**src/rtl/line_pkg.sv**
```systemverilog
// Shared types and defaults for the Bresenham line rasteriser.
package line_pkg;

   localparam int unsigned DEFAULT_COORD_W = 11;

   typedef enum logic [1:0] {
      S_IDLE,
      S_INIT,
      S_DRAW,
      S_DONE
   } line_state_t;

   // Error-term type: two bits wider than a coordinate so 2*err never wraps.
   typedef logic signed [DEFAULT_COORD_W+1:0] line_err_t;

endpackage

```
**src/rtl/bresenham_step.sv**
```systemverilog
// One Bresenham iteration: advances the current point toward the end point
// and returns the updated error term. Purely combinational.
module bresenham_step #(
   parameter int unsigned COORD_W = 11
) (
   input  logic [COORD_W-1:0]        cur_x,
   input  logic [COORD_W-1:0]        cur_y,
   input  logic signed [COORD_W+1:0] err,
   input  logic signed [COORD_W+1:0] dx,
   input  logic signed [COORD_W+1:0] dy,
   input  logic                      sx,
   input  logic                      sy,
   output logic [COORD_W-1:0]        next_x,
   output logic [COORD_W-1:0]        next_y,
   output logic signed [COORD_W+1:0] next_err
);

   logic signed [COORD_W+1:0] e2;
   logic                      step_x;
   logic                      step_y;

   // Both axis decisions look at the error before this step's updates.
   always_comb begin
      e2       = err <<< 1;
      step_x   = (e2 >= dy);
      step_y   = (e2 <= dx);
      next_err = err;
      next_x   = cur_x;
      next_y   = cur_y;
      if (step_x) begin
         next_err = next_err + dy;
         next_x   = sx ? cur_x + COORD_W'(1) : cur_x - COORD_W'(1);
      end
      if (step_y) begin
         next_err = next_err + dx;
         next_y   = sy ? cur_y + COORD_W'(1) : cur_y - COORD_W'(1);
      end
   end

endmodule

```
**src/rtl/line_drawer.sv**
```systemverilog
// Bresenham line rasteriser: latches two endpoints on start and emits one
// pixel coordinate per clock until the end point has been produced.
module line_drawer
   import line_pkg::*;
#(
   parameter int unsigned COORD_W = DEFAULT_COORD_W
) (
   input  logic               clk,
   input  logic               reset,
   input  logic               start,
   input  logic [COORD_W-1:0] x0,
   input  logic [COORD_W-1:0] y0,
   input  logic [COORD_W-1:0] x1,
   input  logic [COORD_W-1:0] y1,
   output logic [COORD_W-1:0] x,
   output logic [COORD_W-1:0] y,
   output logic               pixel_valid,
   output logic               busy,
   output logic               done
);

   localparam int unsigned EW = COORD_W + 2;
   typedef logic signed [EW-1:0] err_t;

   line_state_t        state;
   line_state_t        state_next;

   logic [COORD_W-1:0] beg_x;
   logic [COORD_W-1:0] beg_y;
   logic [COORD_W-1:0] end_x;
   logic [COORD_W-1:0] end_y;
   logic [COORD_W-1:0] cur_x;
   logic [COORD_W-1:0] cur_y;
   logic [COORD_W-1:0] next_x;
   logic [COORD_W-1:0] next_y;

   err_t               dx;
   err_t               dy;
   err_t               err;
   err_t               next_err;
   err_t               diff_x;
   err_t               diff_y;
   err_t               dx_init;
   err_t               dy_init;

   logic               sx;
   logic               sy;
   logic               at_end;

   // Setup arithmetic on the latched endpoints, used only in S_INIT.
   always_comb begin
      diff_x  = $signed({2'b00, end_x}) - $signed({2'b00, beg_x});
      diff_y  = $signed({2'b00, end_y}) - $signed({2'b00, beg_y});
      dx_init = diff_x[EW-1] ? -diff_x : diff_x;
      dy_init = diff_y[EW-1] ? diff_y : -diff_y;
      at_end  = (cur_x == end_x) && (cur_y == end_y);
   end

   bresenham_step #(
      .COORD_W (COORD_W)
   ) u_step (
      .cur_x    (cur_x),
      .cur_y    (cur_y),
      .err      (err),
      .dx       (dx),
      .dy       (dy),
      .sx       (sx),
      .sy       (sy),
      .next_x   (next_x),
      .next_y   (next_y),
      .next_err (next_err)
   );

   // State register plus endpoint, step and current-point registers.
   always_ff @(posedge clk) begin
      if (reset) begin
         state <= S_IDLE;
         beg_x <= '0;
         beg_y <= '0;
         end_x <= '0;
         end_y <= '0;
         cur_x <= '0;
         cur_y <= '0;
         dx    <= '0;
         dy    <= '0;
         err   <= '0;
         sx    <= 1'b0;
         sy    <= 1'b0;
      end else begin
         state <= state_next;
         case (state)
            S_IDLE: begin
               if (start) begin
                  beg_x <= x0;
                  beg_y <= y0;
                  end_x <= x1;
                  end_y <= y1;
               end
            end
            S_INIT: begin
               dx    <= dx_init;
               dy    <= dy_init;
               err   <= dx_init + dy_init;
               sx    <= (beg_x < end_x);
               sy    <= (beg_y < end_y);
               cur_x <= beg_x;
               cur_y <= beg_y;
            end
            S_DRAW: begin
               if (!at_end) begin
                  cur_x <= next_x;
                  cur_y <= next_y;
                  err   <= next_err;
               end
            end
            default: ;
         endcase
      end
   end

   // Next-state and status outputs.
   always_comb begin
      state_next  = state;
      pixel_valid = 1'b0;
      busy        = 1'b0;
      done        = 1'b0;
      case (state)
         S_IDLE: begin
            if (start) state_next = S_INIT;
         end
         S_INIT: begin
            busy       = 1'b1;
            state_next = S_DRAW;
         end
         S_DRAW: begin
            busy        = 1'b1;
            pixel_valid = 1'b1;
            if (at_end) state_next = S_DONE;
         end
         S_DONE: begin
            done       = 1'b1;
            state_next = S_IDLE;
         end
         default: state_next = S_IDLE;
      endcase
   end

   assign x = cur_x;
   assign y = cur_y;

endmodule

```
**config.mk**
```make
export PLATFORM = asap7
export DESIGN_NAME = line_drawer
export DESIGN_NICKNAME = d
export VERILOG_FILES = /design/src/rtl/line_pkg.sv /design/src/rtl/bresenham_step.sv /design/src/rtl/line_drawer.sv
export SDC_FILE = /design/constraint.sdc
export NUM_CORES = 1
export LEC_CHECK = 0
export BUFFER_PORTS_ARGS = -buffer_cell BUFx2_ASAP7_75t_R
export CAP_MARGIN = 20
export CORE_AREA = 1 1 21.4 21.6
export CORNER = BC
export CTS_BUF_LIST = BUFx4_ASAP7_75t_R
export DETAILED_ROUTE_END_ITERATION = 10
export DIE_AREA = 0 0 22.4 22.6
export HOLD_SLACK_MARGIN = 10.0
export PLACE_DENSITY = 0.55
export SLEW_MARGIN = 10
export SYNTH_ARGS = -nofsm -noshare
export SYNTH_HDL_FRONTEND = slang
export SYNTH_SLANG_ARGS = --single-unit
```
**constraint.sdc**
```tcl
# times in ps, capacitances in fF
create_clock -name clk -period 670 [get_ports clk]
set_clock_uncertainty 20 [all_clocks]
set_input_delay 33.5 -clock clk [delete_from_list [all_inputs] [get_ports clk]]
set_output_delay 33.5 -clock clk [all_outputs]
set_load 2 [all_outputs]
```
# Word-level counts from Yosys, hierarchy flattened
# Index checks and enable logic that the tools add are counted.
# Widths: inputs -> output; s select.
[word_totals] reg_bits=109 input_bits=47
[classes] add_sub_neg=11 n_lt_le_gt_ge=4 n_eq_ne=10 muxes=20 n_reduce_logical=9
[op_table] operator="$mux 11" count=6
[op_table] operator="$mux 13" count=5
[op_table] operator="$pmux 11 s2" count=2
[op_table] operator="$add 13x13->13" count=3
[op_table] operator="$neg 12->13" count=2
[op_table] operator="$pmux 13 s2" count=1
[op_table] operator="$sub 11x11->12" count=2
[op_table] operator="$add 11x1->11 const B" count=2
[op_table] operator="$eq 11x11->1" count=2
[op_table] operator="$lt 11x11->1" count=2
[op_table] operator="$sub 11x1->11 const B" count=2
[op_table] operator="$ge 13x13->1" count=1
[op_table] operator="$le 13x13->1" count=1
[op_table] operator="$pmux 2 s4" count=1
[op_table] operator="$ne 2x2->1 const B" count=3
[op_table] operator="$reduce_and 2->1" count=3
[op_table] operator="$reduce_and 3->1" count=2
[op_table] operator="$eq 2x2->1 const B" count=2
[op_table] operator="$mux 2" count=2
[op_table] operator="$ne 2x1->1 const B" count=2
[op_table] operator="$mux 1" count=3
[op_table] operator="$eq 2x1->1 const B" count=1
[op_table] operator="$logic_not 2->1" count=1
[op_table] operator="$reduce_bool 2->1" count=1
[op_table] operator="2 further kinds" count=2

# Longest topological paths before layout
# Gate-level depths: netlist of the first run.
[depth] ltp_word=6 ltp_mapped=24 depth_no_buf=24

# Hierarchy
# A second synthesis of the first run with hierarchy kept.
[hier_totals] hier_cells=1197 hier_area_um2=149.328
[modules_own_cells] module="line_drawer" n_inst=1 cells_per_inst=769 area_each_um2=101.287
[modules_own_cells] module="bresenham_step" n_inst=1 cells_per_inst=428 area_each_um2=48.041

# Worst setup path before layout of the first run
# OpenSTA, ideal clock, no wires.
[synth_path] path_type="register to register" start="reg beg_y[0]" end="reg err[11]" setup_ps=15.4 arrival_time_ps=519.8 slack_ps=114.8 path_stages_with_launch=25 n_path_buf=0 cell_sequence="DFFHQNx1 INVx1 AND2x2 FAx1 FAx1 INVx1 FAx1 INVx1 MAJx2 MAJx2 AOI21x1 MAJx2 OR2x2 XNOR2x2 FAx1 INVx1 FAx1 AO22x1 OA222x2 OR2x2 AOI221x1 OA221x2 OR5x1 OA21x2 NAND2x1"
[synth_between] elab_chain_cells=5
[synth_rtl] item="start: declaration" line_no="line_drawer.sv:29" source="logic [COORD_W-1:0] beg_y;"
[synth_rtl] item="start signal: assignment" line_no="line_drawer.sv:95" source="beg_y <= y0;"
[synth_rtl] item="$sub 11x11->12 (*)" line_no="line_drawer.sv:53" source="diff_y = $signed({2'b00, end_y}) - $signed({2'b00, beg_y});"
[synth_rtl] item="$neg 12->13" line_no="line_drawer.sv:55" source="dy_init = diff_y[EW-1] ? diff_y : -diff_y;"
[synth_rtl] item="$mux 13 (*)" line_no="line_drawer.sv:55"
[synth_rtl] item="net dy_init[1]" line_no="line_drawer.sv:44" source="err_t dy_init;"
[synth_rtl] item="$add 13x13->13 (*)" line_no="line_drawer.sv:103" source="err <= dx_init + dy_init;"
[synth_rtl] item="$pmux 13 s2 (*)" line_no="line_drawer.sv:91" source="case (state)"
[synth_rtl] item="end signal: assignment" line_no="line_drawer.sv:103"
[synth_rtl] item="end signal: assignment" line_no="line_drawer.sv:113" source="err <= next_err;"
[synth_rtl] item="end: declaration" line_no="line_drawer.sv:39" source="err_t err;"
# The timed path passes the listed nets; every way through them passes the cells marked *.
# A chain may end at the register's enable or synchronous reset.

# Worst setup path after layout of the first run
# Same ends and word-level chain as after synthesis.

==> results of run 1 <==
-- cell type report --
class | count | area [sq um]
Sequential cell | 105 | 30.6
Timing Repair Buffer | 232 | 17.2
Tap cell | 152 | 4.43
Multi-Input combinational cell | 828 | 98.5
Inverter | 123 | 5.41
Clock buffer | 9 | 0.919
Fill cell | 2010 | 260
Clock inverter | 7 | 0.889
-- worst max-delay path, delay by kind of cell, from the launching register on --
kind            cells  cell delay [ps]
xor+xnor            1               28
simple gates        5               91
flops               1               47
fa+ha+maj           8              190
buf+inv             4               56
compound gates      6              136
-- metal layers --
layer  global-route usage  up-vias  part of all wire
M1                      -     4239                 -
M2                  0.196     6213              0.41
M3                  0.182      490              0.52
M4                 0.0153       41             0.057
M5                 0.0144        0             0.013
M6                      0        0                 0
M7                      0        -                 0
-- registers in the layout (all words and copies together), names as in the netlist --
name   count
y         11
sy         1
beg_x     11
end_x     11
beg_y     11
end_y     11
state      2
err       12
sx         1
dx        11
dy        12
x         11
-- cells by family (layout without fill, tap and decap cells) --
kind of cell	after synthesis	after routing	synth area share
xor+xnor	137	137	0.158
flops	105	105	0.219
buf+inv	191	371	0.0755
compound gates	318	318	0.276
fa+ha+maj	62	62	0.0677
simple gates	311	311	0.204
-- repair_timing --
action	4_1_cts	5_1_grt
endpoints found under the hold margin	59	3
endpoints found under the setup margin	0	0
hold buffers	152	3
-- Yosys cell counts (all sizes together), types with 21 or more instances --
library cell | instances | share of area
AO21 | 59 | 0.037
OA211 | 118 | 0.099
OR2 | 28 | 0.018
NOR2 | 23 | 0.014
XOR2 | 42 | 0.048
AND3 | 24 | 0.015
AND2 | 45 | 0.028
OA21 | 35 | 0.026
OR3 | 25 | 0.016
XNOR2 | 95 | 0.11
INV | 123 | 0.039
MAJ | 44 | 0.041
NAND2 | 120 | 0.075
AO22 | 21 | 0.020
DFFHQN | 105 | 0.22
BUF | 68 | 0.037
-- power by group through the flow --
stage | clock network [mW] | logic, mW | registers, mW
4_1_cts | 0.138 | 1.37 | 0.372
5_1_grt | 0.145 | 1.43 | 0.376
6_report | 0.136 | 1.38 | 0.371
3_3_place_gp | 0 | 1.34 | 0.381
2_1_floorplan | 0 | 1.26 | 0.345
3_5_place_dp | 0 | 1.34 | 0.381
-- worst paths after layout --
kind	slack, ps	from	endpoint
min reg2reg	24	x[7]	x[7]
max reg2reg	91	beg_y[0]	err[11]
max	91	beg_y[0]	err[11]
min	13	start	state[0]
-- metrics by stage --
stage | area (sq um) | power, mW
4_1_cts | 157 | 1.88
6_report | 158 | 1.88
3_5_place_dp | 145 | 1.72
5_1_grt | 158 | 1.95
2_1_floorplan | 140 | 1.60
3_3_place_gp | 145 | 1.72
==> results.sh, run 1 <==
export IMPL_cts_resized=0
export IMPL_drt_first_iter_violations=221
export IMPL_p_per_area_nw_per_um2=11900
export IMPL_cts_tree="built"
export IMPL_vias=11000
export IMPL_wl_per_cell_um=2.46
export IMPL_dieArea_sq_um=506
export IMPL_worstSkewPairLatency_ps=55
export IMPL_maxCapViolCount=0
export IMPL_synth_seq_area_share=0.219
export IMPL_fp_row_count=76
export IMPL_fmax_mhz=1730
export IMPL_p_comb_frac=0.730
export IMPL_clockBufferDepth=2
export IMPL_cts_root_buf="BUFx4"
export IMPL_final_max_slew_violation_count=0
export IMPL_io_pins=72
export IMPL_status="finished clean"
export IMPL_fin_util=0.378
export IMPL_critPathRequiredTime_ps=695
export IMPL_crit_fanout=8
export IMPL_path_clk_slew_ps=26
export IMPL_netlist_area_sq_um=140
export IMPL_final_cell_mix="BUFx2, INVx1, NAND2x1"
export IMPL_p_sw_uw=791
export IMPL_period_minus_slack_ps=579
export IMPL_ir_drop_mv=2.65
export IMPL_path_cells="INVx1, AND2x2, FAx1, FAx1, INVx1, FAx1, INVx1, MAJx2, MAJx2, AOI21x1, MAJx2, OR2x2, XNOR2x2, FAx1, INVx1, FAx1, AO22x1, OA222x2, OR2x2, AOI221x1, OA221x2, OR5x1, OA21x2, NAND2x1"
export IMPL_grt_max_degree=60
export IMPL_globalplace_congestion=0.563
export IMPL_crit_path_end_kind="flip-flop"
export IMPL_diodes=0
export IMPL_setup_viol=0
export IMPL_syn_to_final_growth_pct=13.1
export IMPL_min_period_over_period=0.864
export IMPL_m3_wirelength_um=1850
export IMPL_nNetsFinal=1364
export IMPL_cpMostUsedCell="FAx1"
export IMPL_switching_share=0.420
export IMPL_finalSetupTns_ps=0
export IMPL_critical_path_class="flip-flop to flip-flop"
export IMPL_hold_depth=6
export IMPL_final_cells=1456
export IMPL_arrival_ps=604
export IMPL_drtPass1Iterations=4
export IMPL_grt_total_usage=0.0846
export IMPL_place_inst=1284
export IMPL_die_x_um=22.4
export IMPL_rsz0062_at_grt="false"
export IMPL_post_place_ws_ps=89.7
export IMPL_initial_core_util=0.334
export IMPL_wl_m4_um=205
export IMPL_final_setup_worst_slack_ps=91.0
export IMPL_place_hpwl_um=2650
export IMPL_grt_overflow=0
export IMPL_finalHoldViolations=0
export IMPL_cts_sinks=105
export IMPL_design_core_area_sq_um=418
export IMPL_grt_pass1_wl_um=5400
export IMPL_ant_nets=0
export IMPL_clkPwrFrac=0.072
export IMPL_die_h_um=22.6
export IMPL_syn_nets=1189
export IMPL_slew_headroom=0.294
export IMPL_port_buffer_count=71
export IMPL_synthFlopType="DFFHQNx1"
export IMPL_hold_path_class="input port to flip-flop"
export IMPL_wl_um=3580
export IMPL_synth_seq_cells=105
export IMPL_intPower_mw=1.09
export IMPL_route_detailed_drc=0
export IMPL_slowest_stage="DFFHQNx1"
export IMPL_ys_warnings_count=1
export IMPL_ys_types=45
export IMPL_reg2regPathDepth=24
export IMPL_max_stage_delay_ps=47
export IMPL_pwr_share_seq=0.197
export IMPL_cp_start_kind="flip-flop"
export IMPL_numCtsBuffers=9
export IMPL_m2Wirelength_um=1480
export IMPL_whs_ps=13.1
export IMPL_final_common_cell="BUFx2"
export IMPL_worst_slew_pin_slew_ps=226
export IMPL_leakagePower_nw=106
export IMPL_synth_avg_cell_area_sq_um=0.124
export IMPL_drive_gt1_frac=0.521
export IMPL_netlist_instances=1124
export IMPL_postCtsSetupBuffers=0
export IMPL_grt_pass1_vias=9781
export IMPL_drt_vias_per_instance=7.54
export IMPL_htreeDepth=3
export IMPL_ys_async_sr_fraction=0
(Power assumes the default switching activity.)
==> run 2: changes to the inputs <==
==> constraint.sdc (replaced) <==
# times in ps, capacitances in fF
create_clock -name clk -period 670 [get_ports clk]
set_clock_uncertainty 20 [all_clocks]
set_input_delay 67 -clock clk [delete_from_list [all_inputs] [get_ports clk]]
set_output_delay 67 -clock clk [all_outputs]
set_load 2 [all_outputs]
==> run 2 against run 1 <==
Against the previous run: first-iteration DRC count grew 23%; utilization decreased by 2.0 points; flip-flop and latch count unchanged; die area unchanged; hold slack improved by 7.8 ps; clock-buffer cell count unchanged; critical path depth unchanged; non-clock buffer count is 112 lower; power shrank 1.2%; global-route usage down 0.23 points; cell area down 5.3%; largest power group unchanged.
==> results.sh, run 2 (synthesis results as in run 1) <==
export IMPL_path_cells="INVx1, AND2x2, FAx1, FAx1, INVx1, FAx1, INVx1, MAJx2, MAJx2, AOI21x1, MAJx2, OR2x2, XNOR2x2, FAx1, INVx1, FAx1, AO22x1, OA222x2, OR2x2, AOI221x1, OA221x2, OR5x1, OA21x2, NAND2x1"
export IMPL_cts_resized=0
export IMPL_globalplace_congestion=0.563
export IMPL_final_common_cell="INVx1"
export IMPL_regToRegSetupSlack_ps=89
export IMPL_ant_nets=0
export IMPL_drive_gt1_frac=0.476
export IMPL_top_regs="dy x12, err x12"
export IMPL_drtPass1Iterations=4
export IMPL_clockBufferDepth=2
export IMPL_wl_um=3460
export IMPL_timing_rr_end="err[11]"
export IMPL_crit_path_end_kind="flip-flop"
export IMPL_period_minus_slack_ps=581
export IMPL_dieArea_sq_um=506
export IMPL_cp_start_kind="flip-flop"
export IMPL_whs_ps=21.0
export IMPL_worstHoldEndpoint="state[0]"
export IMPL_path_delay_family="adder cells"
export IMPL_grt_pass1_wl_um=5230
export IMPL_die_x_um=22.4
export IMPL_status="finished clean"
export IMPL_worst_slew_pin_slew_ps=232
export IMPL_slew_headroom=0.275
export IMPL_nNetsFinal=1252
export IMPL_worstSkewPairLatency_ps=55
export IMPL_finalSetupTns_ps=0
export IMPL_rr_startpoint="beg_y[0]"
export IMPL_total_power_mw=1.86
export IMPL_critPathRequiredTime_ps=695
export IMPL_grt_total_usage=0.0823
export IMPL_m2Wirelength_um=1470
export IMPL_fp_row_count=76
export IMPL_register_area_sq_um=30.6
export IMPL_io_pins=72
export IMPL_hold_path_class="input port to flip-flop"
export IMPL_leakagePower_nw=101
export IMPL_critical_path_class="flip-flop to flip-flop"
export IMPL_p_per_area_nw_per_um2=12400
export IMPL_wl_per_cell_um=2.58
export IMPL_placed_cell_area_sq_um=145
export IMPL_cts_sinks=105
export IMPL_finalHoldViolations=0
export IMPL_die_h_um=22.6
export IMPL_max_stage_delay_ps=47
export IMPL_cts_root_buf="BUFx4"
export IMPL_wl_m4_um=196
export IMPL_place_inst=1284
export IMPL_final_max_slew_violation_count=0
export IMPL_hold_depth=4
export IMPL_design_core_area_sq_um=418
export IMPL_hp_start="start"
export IMPL_slowest_stage="DFFHQNx1"
export IMPL_rsz0062_at_grt="false"
export IMPL_multi_input_area_sq_um=98.5
export IMPL_fillCellCount=2054
export IMPL_port_buffer_count=71
export IMPL_cpMostUsedCell="FAx1"
export IMPL_min_period_over_period=0.867
export IMPL_finalInstanceArea_sq_um=150
export IMPL_route_detailed_drc=0
export IMPL_final_cell_mix="INVx1, NAND2x1, OA211x2"
export IMPL_numCtsBuffers=9
export IMPL_m3_wirelength_um=1750
export IMPL_drt_first_iter_violations=272
export IMPL_vias=10400
export IMPL_diodes=0
export IMPL_place_hpwl_um=2640
export IMPL_grt_max_degree=60
export IMPL_grt_pass1_vias=9210
export IMPL_worstPathBufferInverterCount=4
export IMPL_initial_core_util=0.334
export IMPL_crit_fanout=8
export IMPL_maxCapViolCount=0
export IMPL_reg2regPathDepth=24
export IMPL_ir_drop_mv=3.06
export IMPL_postCtsSetupBuffers=0
export IMPL_cts_tree="built"
export IMPL_grt_overflow=0
export IMPL_fmax_mhz=1720
export IMPL_arrival_ps=606
export IMPL_drt_vias_per_instance=7.76
export IMPL_path_clk_slew_ps=28
export IMPL_syn_to_final_growth_pct=7.11
export IMPL_final_cells=1344
export IMPL_htreeDepth=3
export IMPL_setup_viol=0
## run 2: changes by cell type in the layout (fill, tap and decap cells not counted)
cell          delta
INVx6            +1
INVx3            +1
CKINVDCx5p33     +1
BUFx12f          -1
CKINVDCx6p67     -1
BUFx2          -111
INVx4            -2
## run 2: through the flow
step,setup WS (ps),utilization
final,88.9,0.358
after global routing,68.4,0.358
after CTS,88.9,0.358
after detailed placement,89.7,0.346
after global placement,93.3,0.346
after floorplan,115,-
## run 2: routing by layer
| layer | global-route usage | up-vias | part of all wire |
|---|---|---|---|
| M7 | 0 | - | 0 |
| M3 | 0.170 | 411 | 0.51 |
| M4 | 0.0174 | 38 | 0.057 |
| M6 | 0 | 0 | 0 |
| M1 | - | 4015 | - |
| M2 | 0.195 | 5960 | 0.42 |
| M5 | 0.0144 | 0 | 0.013 |
## run 2: cell type report
type / count / share of cell area
inverter: 123 / 0.0362
multi-input combinational: 828 / 0.658
clock inverter: 7 / 0.00585
clock buffer: 9 / 0.00614
tap: 152 / 0.0296
sequential: 105 / 0.205
timing repair buffer: 120 / 0.0590
## run 2: worst max path at each step
stage                         from      end  slack, ps  cells after the start
final                     beg_y[0]  err[11]         89                     24
after detailed placement  beg_y[0]  err[11]         90                     24
after floorplan           beg_y[0]  err[11]        115                     24
after global routing      beg_y[0]  err[11]         68                     24
after CTS                 beg_y[0]  err[11]         89                     24
after global placement    beg_y[0]  err[11]         93                     24
## run 2: worst register-to-register path, delay by kind of cell (launching register included)
| family | cells | stage delay, ps |
|---|---|---|
| buffers and inverters | 4 | 56 |
| adders and majority gates | 8 | 191 |
| and+or+nand+nor | 5 | 91 |
| xor gates and xnor gates | 1 | 28 |
| DFF | 1 | 47 |
| AOI/OAI and AO/OA | 6 | 137 |
## run 2: power by group
group	total [mW]	internal (mW)	switching, mW
Combinational	1.35	0.742	0.611
Clock	0.136	0.0405	0.0959
Sequential	0.372	0.295	0.0768
Total	1.86	1.08	0.784
## run 2: repair_timing
item,in CTS,in global routing
endpoints found under the setup margin,0,0
endpoints found under the hold margin,44,0
hold buffers,44,0
==> run 3: changes to the inputs <==
--- a/config.mk
+++ b/config.mk
@@ -6,15 +6,17 @@
 export NUM_CORES = 1
 export LEC_CHECK = 0
 export BUFFER_PORTS_ARGS = -buffer_cell BUFx2_ASAP7_75t_R
-export CAP_MARGIN = 20
-export CORE_AREA = 1 1 21.4 21.6
+export CAP_MARGIN = 5
+export CORE_AREA = 1 1 22.1 22.3
 export CORNER = BC
 export CTS_BUF_LIST = BUFx4_ASAP7_75t_R
 export DETAILED_ROUTE_END_ITERATION = 10
-export DIE_AREA = 0 0 22.4 22.6
+export DIE_AREA = 0 0 23.1 23.3
 export HOLD_SLACK_MARGIN = 10.0
 export PLACE_DENSITY = 0.55
 export SLEW_MARGIN = 10
 export SYNTH_ARGS = -nofsm -noshare
 export SYNTH_HDL_FRONTEND = slang
+export SYNTH_HIERARCHICAL = 1
+export SYNTH_MINIMUM_KEEP_SIZE = 0
 export SYNTH_SLANG_ARGS = --single-unit
==> run 3 against run 2 <==
Against the previous run: sequential share of layout area is 0.77 points lower; largest cell class unchanged; critical endpoint unchanged; final cell count up 3.6%; global-route usage is 0.77 points lower; die area up 6.3%; critical path depth fell by 8.
==> results.sh, run 3 <==
export IMPL_status="finished clean"
export IMPL_netlist_instances=1166
export IMPL_worst_slew_pin_slew_ps=202
export IMPL_top_regs="dy x12, err x12"
export IMPL_synth_avg_cell_area_sq_um=0.125
export IMPL_path_delay_family="simple AND/OR/NAND/NOR gates"
export IMPL_leakagePower_nw=106
export IMPL_p_per_area_nw_per_um2=12400
export IMPL_grt_total_usage=0.0746
export IMPL_die_x_um=23.1
export IMPL_cts_sinks=105
export IMPL_path_clk_slew_ps=24
export IMPL_ir_drop_mv=2.99
export IMPL_critical_path_class="flip-flop to flip-flop"
export IMPL_wl_per_cell_um=2.42
export IMPL_grt_overflow=0
export IMPL_finalSetupTns_ps=0
export IMPL_arrival_ps=531
export IMPL_dieArea_sq_um=538
export IMPL_finalInstanceArea_sq_um=155
export IMPL_cpMostUsedCell="MAJx2"
export IMPL_diodes=0
export IMPL_rsz0062_at_grt="false"
export IMPL_fillCellCount=2144
export IMPL_slowest_stage="AND3x1"
export IMPL_grt_pass1_vias=9251
export IMPL_wl_um=3370
export IMPL_io_pins=72
export IMPL_fmax_mhz=2010
export IMPL_ys_warnings_count=33
export IMPL_nNetsFinal=1298
export IMPL_route_detailed_drc=0
export IMPL_place_hpwl_um=2590
export IMPL_netlist_area_sq_um=146
export IMPL_worstPathBufferInverterCount=1
export IMPL_drive_gt1_frac=0.475
export IMPL_drtPass1Iterations=4
export IMPL_crit_path_end_kind="flip-flop"
export IMPL_final_max_slew_violation_count=0
export IMPL_globalplace_congestion=0.562
export IMPL_maxCapViolCount=0
export IMPL_path_cells="INVx1, XNOR2x1, OA211x2, AND3x2, NAND3x1, AND3x1, NOR3x1, OA21x2, MAJx2, MAJx2, MAJx2, AO21x1, AO221x1, OR4x1, AO221x1, OA211x2"
export IMPL_final_cell_mix="INVx1, NAND2x1, OA211x2"
export IMPL_final_common_cell="INVx1"
export IMPL_design_core_area_sq_um=444
export IMPL_min_period_over_period=0.744
export IMPL_syn_to_final_growth_pct=6.69
export IMPL_whs_ps=13.5
export IMPL_cp_start_kind="flip-flop"
export IMPL_finalHoldViolations=0
export IMPL_hold_path_class="input port to flip-flop"
export IMPL_cts_tree="built"
export IMPL_drt_vias_per_instance=7.50
export IMPL_grt_pass1_wl_um=5080
export IMPL_max_stage_delay_ps=63
export IMPL_htreeDepth=3
export IMPL_ant_nets=0
export IMPL_regToRegSetupSlack_ps=172
export IMPL_setup_viol=0
export IMPL_clockBufferDepth=2
export IMPL_grt_max_degree=58
export IMPL_worstSkewPairLatency_ps=53
export IMPL_cts_root_buf="BUFx4"
export IMPL_drt_first_iter_violations=304
export IMPL_fp_row_count=78
export IMPL_placed_cell_area_sq_um=151
export IMPL_period_minus_slack_ps=498
export IMPL_critPathRequiredTime_ps=702
export IMPL_die_h_um=23.3
export IMPL_slew_headroom=0.370
export IMPL_cts_resized=0
export IMPL_vias=10400
export IMPL_crit_fanout=16
export IMPL_initial_core_util=0.328
export IMPL_numCtsBuffers=9
export IMPL_port_buffer_count=71
==> run 3: worst paths after layout <==
| path | startpoint | end | cells after the start |
|---|---|---|---|
| worst min-delay path | y1[1] | end_y[1] | 2 |
| worst min register to register | err[1] | err[1] | 1 |
| worst max register to register | err[9] | err[11] | 16 |
| worst max-delay path | err[9] | err[11] | 16 |
==> run 3: report_power, final <==
part	leakage (nW)	total, mW	internal (mW)	switching [mW]
combinational	87.6	1.47	0.776	0.690
sequential	17.0	0.329	0.292	0.0367
clock	1.11	0.130	0.0389	0.0911
total	106	1.92	1.11	0.817
==> run 3: routing by layer <==
| metal | wire, um | global-route usage |
|---|---|---|
| M6 | 0 | 0 |
| M4 | 209 | 0.0175 |
| M3 | 1650 | 0.150 |
| M2 | 1480 | 0.183 |
| M5 | 33 | 0.0100 |
| M7 | 0 | 0 |
==> run 3: final cells by class <==
| class | count | area [sq um] | area share |
|---|---|---|---|
| tie cells | 6 | 0.262 | 0.00169 |
| clock buffers | 9 | 0.919 | 0.00591 |
| repair buffers | 115 | 8.51 | 0.0548 |
| inverters | 155 | 6.90 | 0.0444 |
| flip-flops and latches | 105 | 30.6 | 0.197 |
| well taps | 156 | 4.55 | 0.0293 |
| clock inverters | 7 | 0.787 | 0.00507 |
| multi-input cells | 840 | 103 | 0.662 |
==> run 3: what timing repair did <==
action,CTS,global route
hold endpoints to repair,10,29
setup buffers,0,0
setup endpoints to repair,0,0
hold buffers,10,29
==> run 3: worst reg2reg max path, stage by stage, from the launching register on <==
cell and delay, ps:
DFFHQNx1 39, INVx1 30, XNOR2x1 25, OA211x2 35, AND3x2 19, NAND3x1 20, AND3x1 63, NOR3x1 42
OA21x2 28, MAJx2 24, MAJx2 21, MAJx2 23, AO21x1 16, AO221x1 22, OR4x1 27, AO221x1 22
OA211x2 23
==> run 3: metrics by stage <==
step | setup slack, ps | cells | power, mW | util
finish | 172 | 1393 | 1.92 | 0.350
CTS | 175 | 1364 | 1.93 | 0.346
global placement | 176 | 1338 | 1.80 | 0.340
floorplan | 197 | 1171 | 1.68 | -
detailed placement | 172 | 1338 | 1.80 | 0.340
global route | 159 | 1393 | 1.99 | 0.350
